--- config.mk ---
export PLATFORM = asap7
export DESIGN_NAME = ham_15_11_scrubber
export DESIGN_NICKNAME = d
export VERILOG_FILES = /design/src/rtl/ham_scrub_pkg.sv /design/src/rtl/ham_15_11_check.sv /design/src/rtl/ham_15_11_scrubber.sv
export SDC_FILE = /design/constraint.sdc
export NUM_CORES = 1
export LEC_CHECK = 0
export BUFFER_PORTS_ARGS = -buffer_cell BUFx2_ASAP7_75t_R
export CAP_MARGIN = 20
export CORE_MARGIN = 2
export CORE_UTILIZATION = 30
export CORNER = TC
export DETAILED_ROUTE_END_ITERATION = 16
export GPL_TIMING_DRIVEN = 0
export REMOVE_ABC_BUFFERS = 1
export SETUP_SLACK_MARGIN = 40.0
export SYNTH_ARGS = -nofsm -noshare
export SYNTH_HDL_FRONTEND = slang
export SYNTH_SLANG_ARGS = --single-unit
--- constraint.sdc ---
# times in ps, capacitances in fF
create_clock -name clk_i -period 800 [get_ports clk_i]
set_clock_uncertainty 10 [all_clocks]
set_input_delay 0 -clock clk_i [delete_from_list [all_inputs] [get_ports clk_i]]
set_output_delay 0 -clock clk_i [all_outputs]
set_load 0.5 [all_outputs]
--- src/rtl/ham_scrub_pkg.sv ---
// Shared definitions for the Hamming(15,11) RAM scrubber.
// Codeword bit i holds Hamming position i+1; parity bits sit at positions 1, 2, 4, 8.
package ham_scrub_pkg;

    localparam int HAM_N  = 15;
    localparam int HAM_K  = 11;
    localparam int RD_LAT = 1;

    localparam logic [2:0] ST_IDLE  = 3'd0;
    localparam logic [2:0] ST_READ  = 3'd1;
    localparam logic [2:0] ST_WAIT  = 3'd2;
    localparam logic [2:0] ST_CHECK = 3'd3;
    localparam logic [2:0] ST_WRITE = 3'd4;
    localparam logic [2:0] ST_NEXT  = 3'd5;

    // XOR of the 1-based positions of all set bits; zero for a valid codeword.
    function automatic logic [3:0] ham_syndrome(input logic [HAM_N-1:0] w);
        logic [3:0] s;
        s = '0;
        for (int unsigned i = 0; i < HAM_N; i++) begin
            if (w[i]) s = s ^ 4'(i + 1);
        end
        return s;
    endfunction

endpackage

--- src/rtl/ham_15_11_check.sv ---
// Hamming(15,11) encoder, decoder and the decode/re-encode checker used by the scrubber.
module ham_15_11_enc
    import ham_scrub_pkg::*;
(
    input  logic [HAM_K-1:0] data,
    output logic [HAM_N-1:0] code
);
    // Scatter data into non-power-of-two positions, then fill parity from the syndrome.
    always_comb begin
        int unsigned j;
        logic [3:0]  syn;
        code = '0;
        j    = 0;
        for (int unsigned i = 0; i < HAM_N; i++) begin
            if (((i + 1) & i) != 0) begin
                code[i] = data[j];
                j++;
            end
        end
        syn     = ham_syndrome(code);
        code[0] = syn[0];
        code[1] = syn[1];
        code[3] = syn[2];
        code[7] = syn[3];
    end
endmodule

module ham_15_11_dec
    import ham_scrub_pkg::*;
(
    input  logic [HAM_N-1:0] code,
    output logic [HAM_K-1:0] data
);
    // Flip the bit named by the syndrome, then gather the data positions.
    always_comb begin
        int unsigned j;
        logic [3:0]  syn;
        logic [HAM_N-1:0] fixed;
        syn   = ham_syndrome(code);
        fixed = code;
        for (int unsigned i = 0; i < HAM_N; i++) begin
            if (syn == 4'(i + 1)) fixed[i] = ~fixed[i];
        end
        data = '0;
        j    = 0;
        for (int unsigned i = 0; i < HAM_N; i++) begin
            if (((i + 1) & i) != 0) begin
                data[j] = fixed[i];
                j++;
            end
        end
    end
endmodule

module ham_15_11_check
    import ham_scrub_pkg::*;
(
    input  logic [HAM_N-1:0] raw,
    output logic [HAM_N-1:0] fixed,
    output logic             mismatch
);
    logic [HAM_K-1:0] data;

    ham_15_11_dec u_dec (.code(raw),  .data(data));
    ham_15_11_enc u_enc (.data(data), .code(fixed));

    assign mismatch = (fixed != raw);
endmodule

--- src/rtl/ham_15_11_scrubber.sv ---
// Background scrubber: reads each RAM word, re-encodes it and writes back any correction.
// Optional build macro SCRUB_CONTINUOUS_EN: wrap to address 0 after the last word instead of idling.
module ham_15_11_scrubber
    import ham_scrub_pkg::*;
#(
    parameter int ADDR_W = 10,
    parameter int DEPTH  = 1024,
    parameter int CNT_W  = 16
) (
    input  logic              clk_i,
    input  logic              rst_i,
    input  logic              start_i,
    input  logic              stop_i,
    input  logic              mem_grant_i,
    output logic [ADDR_W-1:0] mem_addr_o,
    output logic              mem_rd_o,
    input  logic [14:0]       mem_rdata_i,
    output logic              mem_wr_o,
    output logic [14:0]       mem_wdata_o,
    output logic              busy_o,
    output logic              done_o,
    output logic              err_o,
    output logic [ADDR_W-1:0] err_addr_o,
    output logic [CNT_W-1:0]  corr_cnt_o
);
    localparam logic [ADDR_W-1:0] LAST = ADDR_W'(DEPTH - 1);

    logic [2:0]        state;
    logic [ADDR_W-1:0] addr;
    logic [14:0]       raw_r;
    logic [14:0]       fix_r;
    logic [14:0]       chk_fixed;
    logic              chk_mismatch;

    ham_15_11_check u_check (
        .raw      (raw_r),
        .fixed    (chk_fixed),
        .mismatch (chk_mismatch)
    );

    // Strobes are also masked by rst_i so a reset cycle never issues a RAM access.
    assign mem_rd_o    = (state == ST_READ)  && mem_grant_i && !rst_i;
    assign mem_wr_o    = (state == ST_WRITE) && mem_grant_i && !rst_i;
    assign mem_wdata_o = (state == ST_WRITE) ? fix_r : '0;
    assign mem_addr_o  = addr;
    assign busy_o      = (state != ST_IDLE);

    // Scrub sequencer, status pulses and correction bookkeeping.
    always_ff @(posedge clk_i) begin
        if (rst_i) begin
            state      <= ST_IDLE;
            addr       <= '0;
            raw_r      <= '0;
            fix_r      <= '0;
            done_o     <= 1'b0;
            err_o      <= 1'b0;
            err_addr_o <= '0;
            corr_cnt_o <= '0;
        end else begin
            done_o <= 1'b0;
            err_o  <= 1'b0;
            case (state)
                ST_IDLE: begin
                    if (start_i) begin
                        addr  <= '0;
                        state <= ST_READ;
                    end
                end
                ST_READ: begin
                    if (mem_grant_i) state <= ST_WAIT;
                end
                ST_WAIT: begin
                    raw_r <= mem_rdata_i;
                    state <= ST_CHECK;
                end
                ST_CHECK: begin
                    fix_r <= chk_fixed;
                    state <= chk_mismatch ? ST_WRITE : ST_NEXT;
                end
                ST_WRITE: begin
                    if (mem_grant_i) begin
                        err_o      <= 1'b1;
                        err_addr_o <= addr;
                        if (corr_cnt_o != '1) corr_cnt_o <= corr_cnt_o + CNT_W'(1);
                        state      <= ST_NEXT;
                    end
                end
                ST_NEXT: begin
                    if (addr == LAST) begin
                        done_o <= 1'b1;
`ifdef SCRUB_CONTINUOUS_EN
                        if (stop_i) begin
                            state <= ST_IDLE;
                        end else begin
                            addr  <= '0;
                            state <= ST_READ;
                        end
`else
                        state <= ST_IDLE;
`endif
                    end else if (stop_i) begin
                        state <= ST_IDLE;
                    end else begin
                        addr  <= addr + ADDR_W'(1);
                        state <= ST_READ;
                    end
                end
                default: state <= ST_IDLE;
            endcase
        end
    end

endmodule

* After elaboration in Yosys (flattened, before gate mapping) *
Cells that the tools add are included.
W data, S select, Z words.

cells by class
  $add $sub $neg = 2
  eq/ne operators = 24
  multiplexer cells = 51
  reductions and logical operators = 14
  bitwise operators = 37

operators with widths
  operator                 number
  $mux W4                  15
  $mux W10                 3
  $mux W3                  10
  $eq A4 B4 Y1 const B     7
  $not A3 Y3               8
  $not A2 Y2               10
  $pmux W10 S2             1
  $pmux W3 S6              1
  $mux W1                  17
  $add A16 B1 Y16 const B  1
  $ne A16 B16 Y1 const B   1
  $mux W15                 1
  $ne A15 B15 Y1           1
  $not A1 Y1               13
  $eq A4 B3 Y1 const B     3
  $add A10 B1 Y10 const B  1
  $eq A10 B10 Y1 const B   1
  $ne A2 B2 Y1 const B     5
  $not A4 Y4               2
  $eq A3 B2 Y1 const B     2
  $eq A3 B3 Y1 const B     2
  $mux W2                  3
  $reduce_and A3 Y1        2
  $eq A4 B2 Y1 const B     1
  11 further kinds         17

word-level totals
  register bits = 71
  bits of input ports = 20
  output and inout bits = 56
  word-level logic and storage cells = 136

* Logic depth before layout (Yosys ltp) *
Gate-level depths: netlist (run 1).

  depth after elaboration = 52
  mapped depth = 13
  gate-level depth less buffers = 11

* Hierarchy *
A second synthesis (run 1) with hierarchy kept.

unflattened totals
  cells, all modules = 472
  area total of the unflattened synthesis = 61.455 um^2

by module, submodules not included
  module              area each (um^2)  sequential area each (um^2)  cells an instance  times used
  ham_15_11_scrubber  47.210            20.704                       371                1
  ham_15_11_dec       7.523             0.000                        53                 1
  ham_15_11_enc       3.878             0.000                        29                 1
  ham_15_11_check     2.843             0.000                        19                 1

* Worst setup path after synthesis (run 1) *
OpenSTA, ideal clock, no wires.

  path type = register to register
  start = register raw_r[10]
  end = register state[0]
  stages on the path, launching flop included = 12
  path slack = 346.6 ps
  clock period less this slack = 453.4 ps
  path buffers = 0
  arrival time = 421.8 ps
  setup time = 21.7 ps
  required time = 768.3 ps
  cell sequence = DFFHQNx1 XNOR2x2 XNOR2x1 XNOR2x1 OR3x2 OR3x1 AND3x1 OR5x1 AND4x2 XOR2x1 OR3x1 AOI211x1

on the way
  longest elaborated chain between the ends = 31
  elaborated cells on any way between the ends = 56

RTL lines
  item                                                           line                      text
  from (decl)                                                    ham_15_11_scrubber.sv:30  logic [14:0] raw_r;
  from (signal assigned)                                         ham_15_11_scrubber.sv:73  raw_r <= mem_rdata_i;
  $mux W4                                                        ham_scrub_pkg.sv:21       if (w[i]) s = s ^ 4'(i + 1);
  $not A2 Y2 (no source line)                                    -
  $mux W4                                                        ham_scrub_pkg.sv:21
  $not A3 Y3 (no source line)                                    -
  $mux W4                                                        ham_scrub_pkg.sv:21
  $not A3 Y3 (no source line)                                    -
  $mux W4                                                        ham_scrub_pkg.sv:21
  $not A4 Y4 (no source line)                                    -
  [... 15 more ...]                                              -
  $not A3 Y3 (no source line) / $mux W4 (equally long branches)  -
  $mux W4 / $not A3 Y3 (equally long branches)                   -
  $mux W4                                                        ham_scrub_pkg.sv:21
  $not A4 Y4 (no source line)                                    -
  $mux W4                                                        ham_scrub_pkg.sv:21
  $ne A15 B15 Y1 *                                               ham_15_11_check.sv:67     assign mismatch = (fixed != raw);
  $mux W1 *                                                      ham_15_11_scrubber.sv:78  state <= chk_mismatch ? ST_WRITE : ST_NEXT;
  $pmux W3 S6 *                                                  ham_15_11_scrubber.sv:62  case (state)
  to (signal assigned)                                           ham_15_11_scrubber.sv:78
  to (decl)                                                      ham_15_11_scrubber.sv:28  logic [2:0] state;

Mark *: on every way between the ends. The rest lies on a longest branch, timed or not.
A chain may end at the register's enable or synchronous reset.

* Worst setup path after layout (run 1) *
  start = register raw_r[9]
  end = register state[0]

on the way
  longest elaborated chain between the ends = 33
  elaborated cells on any way between the ends = 58

RTL lines
  item                                                           line
  $mux W4                                                        ham_scrub_pkg.sv:21
  $not A3 Y3 (no source line)                                    -
  $mux W4                                                        ham_scrub_pkg.sv:21
  $not A2 Y2 (no source line)                                    -
  $mux W4                                                        ham_scrub_pkg.sv:21
  $not A3 Y3 (no source line)                                    -
  $mux W4                                                        ham_scrub_pkg.sv:21
  $not A3 Y3 (no source line)                                    -
  [... 17 more ...]                                              -
  $not A3 Y3 (no source line) / $mux W4 (equally long branches)  -
  $mux W4 / $not A3 Y3 (equally long branches)                   -
  $mux W4                                                        ham_scrub_pkg.sv:21
  $not A4 Y4 (no source line)                                    -
  $mux W4                                                        ham_scrub_pkg.sv:21
  $ne A15 B15 Y1 *                                               ham_15_11_check.sv:67
  $mux W1 *                                                      ham_15_11_scrubber.sv:78
  $pmux W3 S6 *                                                  ham_15_11_scrubber.sv:62

Marked as above.

==> results of run 1 <==
## area by class of cell
type                       count  area (µm²)  area share
multi-input combinational    323        35.7       0.483
sequential                    71        20.7       0.280
timing repair buffer         132        9.83       0.133
tap                          104        3.03      0.0410
inverter                      52        2.27      0.0308
clock buffer                  14        2.23      0.0302
clock inverter                 2       0.146     0.00197
## tightest hold or removal path: cells and delay by family
family | cells | cell delay (ps)
buffers and inverters | 4 | 67
AO/OA/AOI/OAI | 1 | 29
## through the flow
stage	hold slack, ps	total power (µW)	utilization
after detailed placement	25.9	237	0.340
after global placement	25.7	235	0.338
after CTS	4.62	333	0.372
final	6.67	331	0.372
after global routing	2.05	343	0.372
after floorplan	-15.3	224	-
## cells by family (layout without fill, tap and decap cells)
kind of cell	Yosys count	in the layout	share of synthesized area
buf+inv	78	200	0.0729
flops	71	71	0.340
simple gates	169	169	0.252
xor+xnor	60	60	0.162
fa+ha+maj	1	1	0.00216
compound gates	93	93	0.170
## flip-flops by register name, indices dropped and copies added, names as in the netlist
signal      count
corr_cnt_o     16
fix_r          15
raw_r          15
err_addr_o     10
mem_addr_o     10
state           3
done_o          1
err_o           1
## worst min path at each step
stage / slack (ps) / end
after floorplan: -15 / mem_addr_o[3]$_SDFFE_PP0P_
after global placement: 26 / raw_r[7]$_SDFFE_PP0P_
after detailed placement: 26 / raw_r[3]$_SDFFE_PP0P_
after CTS: 5 / raw_r[14]$_SDFFE_PP0P_
after global routing: 2 / raw_r[4]$_SDFFE_PP0P_
final: 7 / raw_r[5]$_SDFFE_PP0P_
## layer usage
| layer | wire (µm) | track usage |
|---|---|---|
| M4 | 88 | 0.0192 |
| M6 | 0 | 0 |
| M7 | 0 | 0 |
| M5 | 30 | 0.00967 |
| M3 | 607 | 0.0940 |
| M2 | 524 | 0.102 |
## power breakdown
part	total [µW]	switching, µW	internal [µW]
clock	94.7	39.0	55.7
combinational	123	57.7	65.6
sequential	113	4.21	109
total	331	101	230
## cell usage in the layout, fill, tap and decap left out, types with 9 or more instances in the layout
cell / count
DFFHQNx1: 71
BUFx4: 9
XNOR2x1: 13
XNOR2x2: 30
XOR2x2: 15
AOI21x1: 10
OR4x1: 9
NOR2x1: 26
INVx1: 52
NAND2x1: 56
AND3x1: 17
AO21x1: 19
BUFx2: 130
OR3x1: 35
OA21x2: 11
OA211x2: 43
## what timing repair did
action / in CTS / in global routing
hold buffers: 55 / 0
hold endpoints to repair: 32 / 0
setup buffers: 0 / 0
==> reports/summary.txt, run 1 <==
Hold path depth -> 5
Global route overflow -> 0
Chip width -> 18.2 µm
DP Area -> 67.5 µm²
R2R Path Start -> raw_r[9]$_SDFFE_PP0P_
Sink Count -> 71
Netlist cell types -> 31
CP max FO -> 16
Largest net degree at the start of global routing -> 31
Yosys top cell area share -> 0.340
Setup_tns -> 0 ps
RR Endpoint -> state[0]$_SDFFE_PP0P_
Clock slew at reported path FFs -> 23 ps
Finished layout cell area -> 73.9 µm²
Worst-path cell chain -> XNOR2x2 > XNOR2x1 > XNOR2x1 > XNOR2x1 > OR3x1 > XNOR2x2 > OR5x1 > AND4x2 > XOR2x1 > OR3x1 > AOI211x1
Total Wirelength -> 1250 µm
Die ar. -> 333 µm²
RSZ-0062 raised after global routing -> no
PwrDens -> 4480 nW/µm²
I/O Buffers -> 75
Fillers -> 968
Dominant cell type by area after synthesis -> DFFHQNx1
CTS H-tree lvls -> 3
Average routed wire per standard cell -> 1.79 µm
Worst skew pair latency -> 64 ps
Root Driver -> BUFx4
Gp weighted congestion -> 0.526
Peak supply drop -> 0.00145 V
Vias -> 4368
Worst Path Required -> 840 ps
Drc violations -> 0
Buf/Inv on CP -> 0
CP Launch Point -> raw_r[9]$_SDFFE_PP0P_
CP Class -> flop to flop
Total GRT Usage -> 0.0463
Fraction of registers with async set/reset -> 0
Dpl cells -> 627
Number of antenna diodes -> 0
Startpoint Class -> flop
Area grow syn2layout -> 21.5%
Initial DRC Count -> 132
Max Slew Vio Count -> 0
Count of final setup violators -> 0
Critical path's slowest cell -> DFFHQNx1
Resized Gates After CTS -> 0
Core area -> 199 µm²
Hpwl dp -> 948 µm
Worst hold start -> mem_rdata_i[5]
Period minus WS final -> 496 ps
Reg2Reg Depth -> 11
Mean post-synth cell area -> 0.129 µm²
Pre-CTS setup slack -> 305 ps
DR pass1 iterations -> 4
Initial Util -> 0.306
Post-synthesis sequential area ratio -> 0.340
# IOs -> 76
Synth Instances -> 472
FF+latch count, synth -> 71
R2R Setup Slk -> 304 ps
Leakage -> 0.0706 µW
FP Rows -> 52
Total of max-cap violations -> 0
CP Capture Type -> flop
Ys Warns -> 1
Tightest Pin Transition -> 261 ps
Synth Cell Area -> 60.8 µm²
Fmax -> 2.02 GHz
HP Class -> input pin to flop
Count leader, synth -> DFFHQNx1
End of the critical path -> state[0]$_SDFFE_PP0P_
Crit-path most repeated cell -> XNOR2x1
Final hold vios -> 0
Fin nets -> 609
DRT antenna net count -> 0
Die height -> 18.2 µm
CTS tree -> done
Max Root-Sink Buffers -> 2
Final Non-Filler Cells -> 698
Vias in the first global route -> 4112
Cell family with most CP delay -> XOR/XNOR gates
Total CTS buffers -> 9
First-pass GRT wire length -> 2000 µm
Share of layout cells above drive strength 1 -> 0.444
WP depth -> 11
Period utilisation layout -> 0.620
Synth area leaders -> DFFHQNx1 34%, OA211x2 8.2%, NAND2x1 8.1%
Commonest cells post-synth -> 71 x DFFHQNx1, 56 x NAND2x1, 52 x INVx1
Vias per Instance -> 6.26
CP max stage delay -> 73 ps
Worst slew margin -> 0.184
Outcome -> finished clean
Final worst slack -> 304 ps
CP arrival -> 536 ps
Ys flop type -> DFFHQNx1
(Power assumes the default switching activity.)
==> inputs of run 2 (changes only) <==
Clock period 800 ps to 440 ps, I/O delays scaled along.
==> run 2 against run 1 <==
Against the previous run: the flow now finishes with violations (setup timing); critical path depth grew 1; first-iteration DRC count shrank 27%; register-to-register slack lost 320 ps; maximum frequency grew 9.2%; count of clock-buffer cells in the layout is the same; flip-flop and latch count is the same; total power grew 97%; wire length grew 5.8%; utilization grew 2.0 points; cell area grew 5.3%; clock power grew 83%.
==> reports/summary.txt, run 2 (synthesis gave the netlist of run 1 again) <==
Initial DRC Count -> 97
Max Root-Sink Buffers -> 2
HP Class -> input pin to flop
Final hold vios -> 0
CP Class -> flop to flop
Vias -> 4631
Core area -> 199 µm²
DR WL M3 -> 656 µm
Most frequent cells in the layout -> 129 x BUFx2, 68 x DFFHQNx1, 55 x NAND2x1, 51 x INVx1, 43 x OA211x2
Area grow syn2layout -> 28.0%
Period utilisation layout -> 1.03
# IOs -> 76
CTS tree -> done
Max reg flops -> 16
Total CTS buffers -> 9
Commonest non-fill, non-tap cell in the layout -> BUFx2
First-pass GRT wire length -> 2110 µm
Total GRT Usage -> 0.0488
M2 wire length -> 534 µm
Fillers -> 954
Gp weighted congestion -> 0.526
Tightest Pin Transition -> 263 ps
Pre-CTS setup slack -> -54.8 ps
Period minus WS final -> 454 ps
Largest Register -> corr_cnt_o
Worst slew margin -> 0.179
CP arrival -> 494 ps
Number of antenna diodes -> 0
Drc violations -> 0
Register area -> 20.7 µm²
M4 WL post-DR -> 101 µm
Share of layout cells above drive strength 1 -> 0.492
Worst Path Required -> 480 ps
Die height -> 18.2 µm
Total of max-cap violations -> 0
Root Driver -> BUFx4
Vias per Instance -> 6.29
Vias in the first global route -> 4354
Clock slew at reported path FFs -> 26 ps
Final worst slack -> -14.2 ps
Average routed wire per standard cell -> 1.80 µm
Die ar. -> 333 µm²
CP max FO -> 5
Outcome -> complete, but fails checks
Count of final setup violators -> 2
I/O Buffers -> 75
Max Slew Vio Count -> 0
Fin nets -> 647
DRT antenna net count -> 0
Chip width -> 18.2 µm
RSZ-0062 raised after global routing -> yes
DR pass1 iterations -> 4
Fmax -> 2.20 GHz
Tot Pwr -> 651 µW
Worst skew pair latency -> 65 ps
CTS H-tree lvls -> 3
DP Area -> 67.5 µm²
PwrDens -> 8370 nW/µm²
Startpoint Class -> flop
CP Capture Type -> flop
Hpwl dp -> 948 µm
Initial Util -> 0.306
Largest net degree at the start of global routing -> 31
Largest regs -> corr_cnt_o x16, fix_r x15, raw_r x15
Peak supply drop -> 0.00302 V
FP Rows -> 52
Final Non-Filler Cells -> 736
Finished layout cell area -> 77.8 µm²
Area taken by multi-input logic gates -> 36.2 µm²
Sink Count -> 71
Violated checks -> setup timing
Leakage -> 0.0775 µW
Global route overflow -> 0
Dpl cells -> 627
Total Wirelength -> 1320 µm
-- run 2: path summary, 6_finish.rpt --
check,start,endpoint,slack (ps),cells after the start
setup / recovery,raw_r[6]$_SDFFE_PP0P_,state[0]$_SDFFE_PP0P_,-14,12
hold / removal,start_i,mem_addr_o[3]$_SDFFE_PP0P_,1,5
setup reg to reg,raw_r[6]$_SDFFE_PP0P_,state[0]$_SDFFE_PP0P_,-14,12
hold reg to reg,fix_r[0]$_SDFFE_PP0P_,fix_r[0]$_SDFFE_PP0P_,60,2
-- run 2: layout make-up --
| class | instances | share of cell area |
|---|---|---|
| Timing Repair Buffer | 168 | 0.169 |
| Multi-Input combinational cell | 325 | 0.465 |
| Inverter | 52 | 0.0294 |
| Clock inverter | 2 | 0.00187 |
| Clock buffer | 14 | 0.0287 |
| Tap cell | 104 | 0.0390 |
| Sequential cell | 71 | 0.267 |
-- run 2: what timing repair did --
item,CTS,global route
hold endpoints to repair,33,0
pin swaps,21,3
cloned,2,0
hold buffers,54,0
gates resized for setup,11,0
setup endpoints to repair,22,9
setup buffers,32,5
-- run 2: per-layer routing --
metal / up-vias / part of all wire / global-route usage
M1: 1870 / - / -
M2: 2501 / 0.40 / 0.106
M3: 211 / 0.50 / 0.101
M4: 47 / 0.076 / 0.0197
M5: 2 / 0.023 / 0.00967
M6: 0 / 0 / 0
M7: - / 0 / 0
-- run 2: stage by stage --
step / utilization / setup TNS (ps) / hold WS [ps]
global placement: 0.338 / -157 / 25.7
global route: 0.392 / -44.7 / -1.06
finish: 0.392 / -18.7 / 1.43
detailed placement: 0.340 / -173 / 25.9
CTS: 0.389 / -13.7 / 1.95
floorplan: - / -40.6 / -15.3
-- run 2: power breakdown --
group | switching, µW | internal [µW]
clock network | 71.5 | 101
logic | 120 | 154
registers | 5.97 | 198
total | 198 | 453
-- run 2: critical path, stage by stage (launching register included) --
cell      delay, ps
DFFHQNx1         61
BUFx3            26
XOR2x2           36
XNOR2x2          40
XNOR2x1          28
OR3x2            43
OR3x1            40
AO21x1           31
AO221x1          31
AND4x2           21
XOR2x1           24
OR3x1            32
AOI211x1         15
==> inputs of run 3 (changes only) <==
Settings changed: CORE_MARGIN 2 to unset.
==> run 3 against run 2 <==
Against the previous run: utilization is 0.40 points lower; maximum frequency shrank 1.6%; cell area down 0.64%; count of clock-buffer cells in the layout stayed put; non-clock buffer count decreased by 1; the flow still finishes with violations (setup timing); combinational power decreased by 2%; clock power decreased by 6%; worst setup slack lost 7.6 ps; wire length fell by 5.4%; worst hold slack better by 2.7 ps; critical path depth stayed put.
==> reports/summary.txt, run 3 (synthesis gave the netlist of run 1 again) <==
R2R Setup Slk -> -22 ps
R2R Path Start -> raw_r[6]$_SDFFE_PP0P_
Most frequent cells in the layout -> 132 x BUFx2, 67 x DFFHQNx1, 56 x NAND2x1, 51 x INVx1, 43 x OA211x2
Total GRT Usage -> 0.0589
DP Area -> 67.5 µm²
Average routed wire per standard cell -> 1.70 µm
Fin util -> 0.388
Initial Util -> 0.305
Gp weighted congestion -> 0.531
CP Launch Point -> raw_r[6]$_SDFFE_PP0P_
Drc violations -> 0
Leakage -> 0.0767 µW
Period minus WS final -> 462 ps
Max reg flops -> 16
PwrDens -> 8220 nW/µm²
Largest net degree at the start of global routing -> 31
Root Driver -> BUFx4
RSZ-0062 raised after global routing -> yes
I/O Buffers -> 75
DR pass1 iterations -> 4
CTS H-tree lvls -> 3
Vias -> 4544
Chip width -> 16.2 µm
CTS tree -> done
Sink Count -> 71
Vias per Instance -> 6.19
Peak supply drop -> 0.00210 V
Worst-path cell chain -> BUFx3 > XOR2x2 > XNOR2x2 > XNOR2x1 > OR3x2 > OR3x1 > AO21x1 > NAND2x1 > XOR2x2 > XNOR2x2 > OR3x1 > AOI211x1
CP max stage delay -> 62 ps
Violated checks -> setup timing
# IOs -> 76
Worst hold start -> mem_rdata_i[14]
Finished layout cell area -> 77.3 µm²
Commonest non-fill, non-tap cell in the layout -> BUFx2
CP arrival -> 502 ps
Fin nets -> 645
Hold_ws -> 4.14 ps
Number of antenna diodes -> 0
Worst skew pair latency -> 65 ps
CP Capture Type -> flop
Total CTS buffers -> 9
First-pass GRT wire length -> 2010 µm
Largest Register -> corr_cnt_o
Total of max-cap violations -> 0
Critical path's slowest cell -> DFFHQNx1
HP Class -> input pin to flop
Largest regs -> corr_cnt_o x16, fix_r x15, raw_r x15
Hpwl dp -> 884 µm
Period utilisation layout -> 1.05
Final worst slack -> -21.8 ps
Worst Path Required -> 481 ps
Final hold vios -> 0
Max Root-Sink Buffers -> 2
FP Rows -> 52
Hold path depth -> 5
Count of final setup violators -> 2
Cell family with most CP delay -> XOR/XNOR gates
CP Class -> flop to flop
Area grow syn2layout -> 27.1%
Global route overflow -> 0
DRT antenna net count -> 0
Vias in the first global route -> 4323
Startpoint Class -> flop
Buf/Inv on CP -> 1
Die height -> 16.2 µm
CP max FO -> 5
Share of layout cells above drive strength 1 -> 0.492
Worst slew margin -> 0.192
Hold endpoint -> raw_r[14]$_SDFFE_PP0P_
RR Endpoint -> state[0]$_SDFFE_PP0P_
Outcome -> complete, but fails checks
Max Slew Vio Count -> 0
Total Wirelength -> 1250 µm
Core area -> 199 µm²
Die ar. -> 264 µm²
Reg2Reg Depth -> 12
Tightest Pin Transition -> 259 ps
Clock slew at reported path FFs -> 23 ps
Fmax -> 2.17 GHz
Initial DRC Count -> 115
-- run 3: changes by cell type in the layout (fill, tap and decap cells not counted), sizes merged --
cell / change
BUF: -1
XNOR2: -1
-- run 3: worst max path at each step --
stage | to | slack (ps) | cells after the start
after floorplan | state[0]$_SDFFE_PP0P_ | -28 | 11
after global placement | corr_cnt_o[13]$_SDFFE_PP0P_ | -53 | 8
after detailed placement | state[0]$_SDFFE_PP0P_ | -57 | 11
after CTS | state[0]$_SDFFE_PP0P_ | -20 | 12
after global routing | state[0]$_SDFFE_PP0P_ | -35 | 12
final | state[0]$_SDFFE_PP0P_ | -22 | 12
-- run 3: report_power, final --
part | internal, µW | switching (µW)
Clock | 92.1 | 70.7
Sequential | 199 | 5.99
Combinational | 151 | 117
-- run 3: area by class of cell --
| cell class | instances | area [µm²] |
|---|---|---|
| Clock inverter | 2 | 0.175 |
| Fill cell | 981 | 122 |
| Timing Repair Buffer | 167 | 13.0 |
| Sequential cell | 71 | 20.8 |
| Tap cell | 104 | 3.03 |
| Clock buffer | 14 | 2.04 |
| Multi-Input combinational cell | 324 | 36.0 |
| Inverter | 52 | 2.29 |
-- run 3: through the flow --
step                total power [µW]  cells  worst slack (ps)  setup TNS [ps]
finish                           636    734             -21.8           -34.0
global route                     656    734             -35.0           -59.2
CTS                              634    727             -19.6           -26.8
detailed placement               430    627             -57.3            -194
global placement                 428    625             -52.6            -173
floorplan                        408    446             -27.9           -40.6
-- run 3: timing repair --
action                     4_1_cts  5_1_grt
cloned                           1        0
hold endpoints to repair        34        3
hold buffers                    53        3
setup buffers                   30        4
pin swaps                       21        8
resized for setup               11        0
setup endpoints to repair       22        9
-- run 3: routing by layer --
layer / GRT usage / routed length [µm] / vias up
M2: 0.116 / 463 / 2417
M5: 0.0177 / 42 / 0
M6: 0 / 0 / 0
M3: 0.127 / 650 / 210
M7: 0 / 0 / -
M1: - / - / 1868
M4: 0.0244 / 94 / 49
-- run 3: tightest hold or removal path, stage by stage --
cell and delay (ps):
BUFx2 15, BUFx2 17, BUFx2 17, OA211x2 30, BUFx2 19
